--- src/rtl/bit_deserializer.sv ---
// Serial-to-parallel frame receiver: start bit, DATA_W data bits LSB first, optional
// even-parity bit (enabled by defining PARITY_CHECK_EN), stop bit; one-word output buffer.
module bit_deserializer #(
  parameter int DATA_W = 8
) (
  input  logic              clk,
  input  logic              rstn,
  input  logic              d,
  input  logic              bit_en,
  output logic [DATA_W-1:0] word_out,
  output logic              word_valid,
  input  logic              word_ready,
  output logic              frame_err,
  output logic              overflow
`ifdef PARITY_CHECK_EN
  ,
  output logic              par_err
`endif
);

  localparam int CNT_W = $clog2(DATA_W + 1);
  localparam logic [CNT_W-1:0] LAST_BIT = CNT_W'(DATA_W - 1);

`ifdef PARITY_CHECK_EN
  typedef enum logic [1:0] {IDLE, DATA, PARITY, STOP} state_t;
`else
  typedef enum logic [1:0] {IDLE, DATA, STOP} state_t;
`endif

  state_t             state, state_nxt;
  logic [CNT_W-1:0]   cnt, cnt_nxt;
  logic [DATA_W-1:0]  shreg, shreg_nxt;
  logic               stop_sample;
  logic               frame_good;
  logic               frame_bad;
  logic               load;
  logic               drop;
`ifdef PARITY_CHECK_EN
  logic               pflag, pflag_nxt;
  logic               parity_bad;
`endif

  // Frame sequencing: every state change is gated by the sample strobe
  always_comb begin
    state_nxt   = state;
    cnt_nxt     = cnt;
    shreg_nxt   = shreg;
    stop_sample = 1'b0;
`ifdef PARITY_CHECK_EN
    pflag_nxt   = pflag;
`endif
    if (bit_en) begin
      case (state)
        IDLE: begin
          if (!d) begin
            state_nxt = DATA;
            cnt_nxt   = '0;
`ifdef PARITY_CHECK_EN
            pflag_nxt = 1'b0;
`endif
          end
        end
        DATA: begin
          shreg_nxt = {d, shreg[DATA_W-1:1]};
          cnt_nxt   = cnt + CNT_W'(1);
          if (cnt == LAST_BIT) begin
`ifdef PARITY_CHECK_EN
            state_nxt = PARITY;
`else
            state_nxt = STOP;
`endif
          end
        end
`ifdef PARITY_CHECK_EN
        PARITY: begin
          // Even parity: the parity bit must equal the XOR of the data bits
          pflag_nxt = d ^ (^shreg);
          state_nxt = STOP;
        end
`endif
        STOP: begin
          stop_sample = 1'b1;
          state_nxt   = IDLE;
        end
        default: state_nxt = IDLE;
      endcase
    end
  end

  always_ff @(posedge clk or negedge rstn) begin
    if (!rstn) begin
      state <= IDLE;
      cnt   <= '0;
      shreg <= '0;
`ifdef PARITY_CHECK_EN
      pflag <= 1'b0;
`endif
    end else begin
      state <= state_nxt;
      cnt   <= cnt_nxt;
      shreg <= shreg_nxt;
`ifdef PARITY_CHECK_EN
      pflag <= pflag_nxt;
`endif
    end
  end

  // Frame verdict at the stop sample; a bad stop bit masks a parity error
`ifdef PARITY_CHECK_EN
  assign frame_good = stop_sample && d && !pflag;
  assign parity_bad = stop_sample && d && pflag;
`else
  assign frame_good = stop_sample && d;
`endif
  assign frame_bad = stop_sample && !d;
  assign load      = frame_good && (!word_valid || word_ready);
  assign drop      = frame_good && word_valid && !word_ready;

  // Output buffer: a new word may replace one accepted in the same cycle
  always_ff @(posedge clk or negedge rstn) begin
    if (!rstn) begin
      word_out   <= '0;
      word_valid <= 1'b0;
      frame_err  <= 1'b0;
      overflow   <= 1'b0;
`ifdef PARITY_CHECK_EN
      par_err    <= 1'b0;
`endif
    end else begin
      frame_err <= frame_bad;
      overflow  <= drop;
`ifdef PARITY_CHECK_EN
      par_err   <= parity_bad;
`endif
      if (load) begin
        word_out   <= shreg;
        word_valid <= 1'b1;
      end else if (word_valid && word_ready) begin
        word_valid <= 1'b0;
      end
    end
  end

endmodule
--- config.mk ---
export PLATFORM = asap7
export DESIGN_NAME = bit_deserializer
export DESIGN_NICKNAME = d
export VERILOG_FILES = /design/src/rtl/bit_deserializer.sv
export SDC_FILE = /design/constraint.sdc
export NUM_CORES = 1
export LEC_CHECK = 0
export BUFFER_PORTS_ARGS = -buffer_cell BUFx3_ASAP7_75t_R
export CAP_MARGIN = 25
export CORE_MARGIN = 1
export CORE_UTILIZATION = 35
export CORNER = BC
export CTS_BUF_LIST = BUFx8_ASAP7_75t_R
export DETAILED_ROUTE_END_ITERATION = 6
export GPL_TIMING_DRIVEN = 0
export PLACE_DENSITY = 0.65
export SLEW_MARGIN = 5
export SYNTH_ARGS = -nofsm -noshare
export SYNTH_HDL_FRONTEND = slang
export SYNTH_SLANG_ARGS = --single-unit
--- constraint.sdc ---
# times in ps, capacitances in fF
create_clock -name clk -period 180 [get_ports clk]
set_clock_uncertainty 10 [all_clocks]
set_input_delay 18 -clock clk [delete_from_list [all_inputs] [get_ports clk]]
set_output_delay 18 -clock clk [all_outputs]
set_load 0.5 [all_outputs]
==> results.yml, run 1 <==
status:
  status: "finished clean"
synth:
  yosysSeqAreaShare: 0.5074
  synthCells: 127
  synthFlopType: "DFFASRHQNx1"
  avgSynthCellArea_um2: 0.1471
  synth.ff_latch_count: 25
  synth.distinct_cells: 26
  async_reset_ff_frac: 1.000
  synth_warnings: 1
  netlist_top_cells_area: "DFFASRHQNx1 51%, INVx1 6.1%, AND4x1 5.5%, OA21x2 5.5%, OR5x1 5.0%"
  synth_area_um2: 18.68
  synth_top_area_share: 0.5074
  yosysTopAreaCell: "DFFASRHQNx1"
placed_design:
  dpl_worst_slack_ps: 22.58
  dp_hpwl_um: 230.1
  gp_congestion: 0.5205
  place_area_um2: 22.47
  io_buffers: 14
sta:
  setup_viol: 0
  rsz0062_at_grt: "no"
  holdWs_ps: 2.318
  totalNegativeSetupSlack_ps: 0
  fmax_mhz: 6250
  setup_ws_ps: 20.00
  slew_headroom: 0.7603
  finalHoldViolations: 0
  worstMarginPinSlew_ps: 76.71
  finalCritPeriodShare: 0.8889
  finalCriticalPeriod_ps: 160.0
  drv_slew: 0
finish:
  diodes: 0
  design_area_um2: 23.37
  layout_commonest_cell: "INVx1"
  final_nets: 179
  drive_above_1_share: 0.3006
  area_growth_pct: 25.14
  layout_common_cells: "26 x INVx1, 25 x DFFASRHQNx1, 25 x TIEHIx1"
worst_setup_path:
  worst_setup_path_start_kind: "flip-flop"
  cp_max_fo: 8
  crit_chain: "INVx1 > AND5x2 > OA21x2"
  worstPathArrival_ps: 172
  worst_path_max_delay_cell: "DFFASRHQNx1"
  required_ps: 192
  max_stage_delay_ps: 58
  crit_family: "flip-flops"
  reg2reg_slack_ps: 20
  end_kind: "flip-flop"
  path_class: "reg -> reg"
  crit_buf_inv: 1
clock_network:
  insertion_delay_ps: 35
  htree_levels: 1
  cts.sinks: 25
  hold_buffers: 4
  clock_tree.buffer_depth: 2
  root_buffer: "BUFx8"
  cts_tree: "built"
  path_clk_slew_ps: 13
  numCtsBuffers: 3
  postCtsSetupRepairBufs: 0
  ctsResizeCount: 0
grt:
  grt.total_usage: 0.04688
  overflow: 0
  grt_first_pass_wirelength_um: 531
  grt_pass1_vias: 1196
  grt_max_degree: 26
floorplan:
  die_area_um2: 86.56
  core-area_um2: 50.80
  die_h_um: 9.304
  rows: 26
  ios: 16
  die_x_um: 9.304
  start_util: 0.3677
power_and_ir_drop:
  powerDensity_nw_per_um2: 39340
  leakage_nw: 11.32
  vdd_drop_max_mv: 7.370
  total_power_mw: 0.9195
detailed_routing:
  viasPerCell: 5.520
  firstDrtPassIters: 2
  ant_nets: 0
  num_vias: 1242
  wl_per_cell_um: 1.351
  routed_wl_um: 304
  drt_iter0_drc: 35
  drc: 0
run:
  cap_violations: 0
min_path:
  min_path_type: "in -> reg"
[cell families after synthesis]
| group | share of synthesized area |
|---|---|
| buffers and inverters | 0.1163 |
| and+or+nand+nor | 0.2412 |
| AOI/OAI and AO/OA | 0.1327 |
| DFF | 0.5074 |
| other | 0.002342 |
[power breakdown]
group | internal, mW | total, mW | switching [mW]
sequential | 0.305 | 0.372 | 0.0672
clock | 0.0794 | 0.149 | 0.0695
combinational | 0.207 | 0.398 | 0.192
[synthesized netlist by cell type, types with 3 or more instances]
| master | count |
|---|---|
| OR2x2 | 4 |
| DFFASRHQNx1 | 25 |
| INVx1 | 26 |
| BUFx6f | 4 |
| AOI21x1 | 7 |
| OA21x2 | 10 |
| OR5x1 | 8 |
| NOR2x1 | 3 |
| OR3x1 | 6 |
| AND5x1 | 4 |
| AND4x1 | 10 |
[flip-flops by register name, summed over array words and instances (netlist names)]
| name | cells |
|---|---|
| word_valid | 1 |
| state | 2 |
| frame_err | 1 |
| word_out | 8 |
| cnt | 4 |
| shreg | 8 |
| overflow | 1 |
[worst paths after layout]
path	start	to	depth (start not counted)
worst max-delay path	state[1]	word_out[7]	3
worst min-delay path	d	frame_err	4
worst max register to register	state[1]	word_out[7]	3
worst min register to register	shreg[0]	shreg[0]	1
max in group asynchronous	rstn	cnt[2]	3
min in group asynchronous	rstn	shreg[0]	3
[metrics by stage]
stage / cells / utilization
2_1_floorplan: 151 / -
4_1_cts: 225 / 0.4601
3_5_place_dp: 217 / 0.4423
3_3_place_gp: 217 / 0.4423
5_1_grt: 225 / 0.4601
6_report: 225 / 0.4601
[area by class of cell]
| class | count | area, µm² |
|---|---|---|
| Clock inverter | 1 | 0.08748 |
| Timing Repair Buffer | 18 | 1.516 |
| Clock buffer | 3 | 0.5249 |
| Multi-Input combinational cell | 65 | 6.984 |
| Fill cell | 272 | 27.43 |
| Inverter | 28 | 1.268 |
| Sequential cell | 25 | 9.477 |
| Buffer | 8 | 0.9040 |
| Tap cell | 52 | 1.516 |
| Tie cell | 25 | 1.094 |
[metal layers]
metal,vias to the layer above,routed length [µm],share of wire,GRT usage
M1,504,-,-,-
M2,670,122,0.40,0.1043
M3,56,151,0.50,0.09591
M4,12,17,0.056,0.006564
M5,0,12,0.039,0.02105
M6,0,0,0,0
M7,-,0,0,0
[worst register-to-register path: stages, from the launching register on]
cell,delay (ps)
DFFASRHQNx1,58
INVx1,24
AND5x2,35
OA21x2,21
(Power assumes the default switching activity.)
==> run 2: changes to the inputs <==
--- a/config.mk
+++ b/config.mk
@@ -6,5 +6,5 @@
 export NUM_CORES = 1
 export LEC_CHECK = 0
-export BUFFER_PORTS_ARGS = -buffer_cell BUFx3_ASAP7_75t_R
+export BUFFER_PORTS_ARGS = -buffer_cell BUFx2_ASAP7_75t_R
 export CAP_MARGIN = 25
 export CORE_MARGIN = 1
--- a/constraint.sdc
+++ b/constraint.sdc
@@ -4,3 +4,3 @@
 set_input_delay 18 -clock clk [delete_from_list [all_inputs] [get_ports clk]]
 set_output_delay 18 -clock clk [all_outputs]
-set_load 0.5 [all_outputs]
+set_load 2 [all_outputs]
==> run 2 against run 1 <==
Net effect:
- count of clock-buffer cells in the layout is the same
- cell count is the same
- register-to-register slack about the same
- critical path depth is the same
- combinational power increased by 1%
- non-clock buffer count is the same
- global-route usage is essentially flat
- clock power is 5% lower
- hold slack better by 3.0 ps
- first-iteration DRC count grew 60%
- flip-flop and latch count stayed put
- worst setup slack worse by 0.53 ps
- largest cell class unchanged
==> results.yml, run 2 (synthesized netlist as in run 1, its figures left out) <==
status:
  status: "finished clean"
worst_setup_path:
  cp_num_cells: 3
  worstPathArrival_ps: 172
  crit_chain: "INVx1 > AND5x2 > OA21x2"
  end_kind: "flip-flop"
  worst_setup_path_start_kind: "flip-flop"
  reg2reg_slack_ps: 19
  r2r_end: "word_out[5]"
  max_stage_delay_ps: 57
  crit_buf_inv: 1
  required_ps: 191
  r2r-start: "state[1]"
  critical_path.startpoint: "state[1]"
  crit_family: "flip-flops"
  path_class: "reg -> reg"
  worst_path_max_delay_cell: "DFFASRHQNx1"
  cp_max_fo: 8
  reg2reg_depth: 3
finish:
  multi_input_area_um2: 6.984
  final_nets: 179
  drive_above_1_share: 0.2948
  layout_commonest_cell: "INVx1"
  layout_common_cells: "27 x INVx1, 25 x DFFASRHQNx1, 25 x TIEHIx1"
  design_area_um2: 23.12
  stdcell_count: 225
  area_growth_pct: 23.81
  fillers: 282
  diodes: 0
  regArea_um2: 9.477
  reg_top3: "shreg: 8 flops, word_out: 8 flops, cnt: 4 flops"
min_path:
  min_delay_path_depth: 4
  holdPathEnd: "frame_err"
  min_path_type: "in -> reg"
  min_from: "d"
detailed_routing:
  num_vias: 1282
  drt_iter0_drc: 56
  firstDrtPassIters: 2
  ant_nets: 0
  wl_per_cell_um: 1.400
  viasPerCell: 5.698
  drc: 0
  routed_wl_um: 315
power_and_ir_drop:
  switchingPower_mw: 0.3362
  p_int_mw: 0.5799
  leakage_nw: 10.88
  powerDensity_nw_per_um2: 39620
  combPwrFrac: 0.440
  vdd_drop_max_mv: 6.281
  clkPwrFrac: 0.154
  p_seq_frac: 0.406
  swShare: 0.3670
floorplan:
  ios: 16
  core-area_um2: 50.80
  die_x_um: 9.304
  rows: 26
  start_util: 0.3677
  die_area_um2: 86.56
  die_h_um: 9.304
clock_network:
  hold_buffers: 4
  cts_tree: "built"
  numCtsBuffers: 3
  path_clk_slew_ps: 13
  cts.sinks: 25
  clock_tree.buffer_depth: 2
  htree_levels: 1
  insertion_delay_ps: 34
  postCtsSetupRepairBufs: 0
  root_buffer: "BUFx8"
  ctsResizeCount: 0
sta:
  rsz0062_at_grt: "no"
  finalCriticalPeriod_ps: 160.5
  slew_headroom: 0.7611
  totalNegativeSetupSlack_ps: 0
  finalHoldViolations: 0
  holdWs_ps: 5.347
  drv_slew: 0
  fmax_mhz: 6230
  finalCritPeriodShare: 0.8918
  setup_viol: 0
  worstMarginPinSlew_ps: 76.45
grt:
  grt_first_pass_wirelength_um: 531
  grt.total_usage: 0.04662
  m3_usage: 0.09627
  overflow: 0
  globalRoutem2Util: 0.09944
  grt.busiest_layer: "M2"
  grt_max_degree: 26
  grt_pass1_vias: 1229
  m4_usage: 0.009845
placed_design:
  io_buffers: 14
  place_area_um2: 22.26
  dp.cells: 217
  gp_congestion: 0.5371
  dp_hpwl_um: 241.4
run:
  cap_violations: 0
run 2: worst register-to-register path, delay by kind of cell (launching register included):
family          cells  stage delay [ps]
flops               1               57
simple gates        1               35
buf+inv             1               24
compound gates      1               21
run 2: final cells by class:
type	count	area share
Buffer	8	0.03909
Clock buffer	3	0.02270
Clock inverter	1	0.001892
Inverter	28	0.05485
Multi-Input combinational cell	65	0.3020
Sequential cell	25	0.4098
Tap cell	52	0.06557
Tie cell	25	0.04729
Timing Repair Buffer	18	0.05675
run 2: worst max-delay path by stage:
stage                  endpoint
floorplan           word_out[0]
detailed placement  word_out[1]
finish              word_out[5]
global route        word_out[7]
CTS                 word_out[5]
global placement    word_out[7]
run 2: power groups by stage:
stage / Sequential (mW) / Clock, mW / Combinational, mW
CTS: 0.372 / 0.143 / 0.404
floorplan: 0.369 / 0 / 0.339
detailed placement: 0.377 / 0 / 0.401
global placement: 0.375 / 0 / 0.394
finish: 0.372 / 0.141 / 0.403
global route: 0.377 / 0.149 / 0.422
run 2: stage by stage:
step	utilization	power (mW)	setup WS, ps
detailed placement	0.4383	0.7780	21.80
CTS	0.4552	0.9196	20.07
global placement	0.4383	0.7693	24.62
floorplan	-	0.7075	32.52
finish	0.4552	0.9161	19.48
global route	0.4552	0.9473	16.13
run 2: layer usage:
layer  wire, µm  vias up
M1            -      504
M2          121      712
M3          160       55
M4           21       11
M5           11        0
M6            0        0
M7            0        -
==> run 3: changes to the inputs <==
CORE_UTILIZATION = 55   (was 35)
PLACE_DENSITY = 0.88   (was 0.65)
==> run 3 against run 2 <==
Net effect:
- count of clock-buffer cells in the layout stayed put
- worst setup slack better by 1.5 ps
- hold slack better by 1.0 ps
- die area is 29% lower
- critical endpoint is now word_out[7]
- largest cell class unchanged
==> results.yml, run 3 (synthesized netlist as in run 1, its figures left out) <==
finish:
  stdcell_count: 215
  reg_top3: "shreg: 8 flops, word_out: 8 flops, cnt: 4 flops"
  layout_commonest_cell: "INVx1"
  final_nets: 179
  area_growth_pct: 22.25
  fin_util: 0.6969
  layout_common_cells: "27 x INVx1, 25 x DFFASRHQNx1, 25 x TIEHIx1"
  diodes: 0
  drive_above_1_share: 0.2948
clock_network:
  root_buffer: "BUFx8"
  path_clk_slew_ps: 12
  insertion_delay_ps: 34
  clock_tree.buffer_depth: 2
  numCtsBuffers: 3
  htree_levels: 1
  cts.sinks: 25
  cts_tree: "built"
  ctsResizeCount: 0
detailed_routing:
  wl_m2_um: 101
  viasPerCell: 6.098
  wl_per_cell_um: 1.400
  firstDrtPassIters: 2
  ant_nets: 0
  routed_wl_um: 301
  routed-wl-m3_um: 157
  num_vias: 1311
  drc: 0
  wl_m4_um: 31
  drt_iter0_drc: 41
grt:
  overflow: 0
  grt.total_usage: 0.06533
  grt_pass1_vias: 1158
  grt_first_pass_wirelength_um: 507
  grt_max_degree: 26
power_and_ir_drop:
  powerDensity_nw_per_um2: 40050
  vdd_drop_max_mv: 21.46
  swShare: 0.3659
  total_power_mw: 0.9144
  p_seq_frac: 0.407
  switchingPower_mw: 0.3346
  leakage_nw: 10.88
  p_int_mw: 0.5798
  combPwrFrac: 0.442
  clkPwrFrac: 0.151
floorplan:
  die_area_um2: 61.26
  die_x_um: 7.827
  ios: 16
  start_util: 0.5701
  core-area_um2: 32.76
  die_h_um: 7.827
  rows: 21
placed_design:
  gp_congestion: 0.4657
  dp.cells: 207
  dp_hpwl_um: 227
  io_buffers: 14
min_path:
  min_path_type: "in -> async"
sta:
  finalHoldViolations: 0
  rsz0062_at_grt: "no"
  totalNegativeSetupSlack_ps: 0
  setup_viol: 0
  slew_headroom: 0.7634
  fmax_mhz: 6289
  finalCriticalPeriod_ps: 159.0
  finalCritPeriodShare: 0.8834
  worstMarginPinSlew_ps: 75.70
  drv_slew: 0
worst_setup_path:
  worstPathArrival_ps: 170
  r2r_end: "word_out[7]"
  end_kind: "flip-flop"
  reg2reg_slack_ps: 21
  required_ps: 191
  path_class: "reg -> reg"
  r2r-start: "state[1]"
  critical_path.startpoint: "state[1]"
  reg2reg_depth: 3
  cp_max_fo: 8
  worst_setup_path_start_kind: "flip-flop"
run:
  cap_violations: 0
status:
  status: "finished clean"
## run 3: cell counts in the layout (fill, tap and decap cells not counted)
No cell type changed its count.
## run 3: cell type report
cell class / instances / area (µm²)
Buffer: 8 / 0.9040
Clock buffer: 3 / 0.5249
Clock inverter: 1 / 0.04374
Fill cell: 158 / 9.929
Inverter: 28 / 1.268
Multi-Input combinational cell: 65 / 6.984
Sequential cell: 25 / 9.477
Tap cell: 42 / 1.225
Tie cell: 25 / 1.094
Timing Repair Buffer: 18 / 1.312
## run 3: critical path, cell delays in order (launching register included)
cell and delay [ps]:
DFFASRHQNx1 57, INVx1 23, AND5x2 34, OA21x2 19
## run 3: worst max path at each step
| stage | end | slack, ps | depth (start not counted) |
|---|---|---|---|
| after detailed placement | word_out[7] | 24 | 3 |
| after global routing | word_out[4] | 19 | 3 |
| after global placement | word_out[7] | 25 | 3 |
| final | word_out[7] | 21 | 3 |
| after floorplan | word_out[0] | 33 | 3 |
| after CTS | word_out[7] | 22 | 3 |
## run 3: timing repair
item,CTS,global route
hold buffers,4,0
hold endpoints to repair,28,0
setup buffers,0,0
## run 3: power by group through the flow
stage / Sequential, mW / Combinational (mW) / Clock [mW]
floorplan: 0.369 / 0.339 / 0
global placement: 0.373 / 0.392 / 0
detailed placement: 0.376 / 0.399 / 0
CTS: 0.372 / 0.403 / 0.141
global route: 0.376 / 0.420 / 0.146
finish: 0.372 / 0.404 / 0.138
## run 3: layer usage
layer | vias to the layer above | global-route usage | share of wire
M1 | 504 | - | -
M2 | 713 | 0.1382 | 0.34
M3 | 83 | 0.1403 | 0.52
M4 | 11 | 0.01736 | 0.10
M5 | 0 | 0.02450 | 0.037
M6 | 0 | 0 | 0
M7 | - | 0 | 0
## run 3: per-stage QoR
step,instance area (µm²),setup WS (ps),hold slack (ps)
floorplan,19.73,32.52,-8.904
global placement,21.97,25.50,20.72
detailed placement,21.97,24.18,21.31
CTS,22.83,22.00,4.492
global route,22.83,18.85,7.240
finish,22.83,20.99,6.379
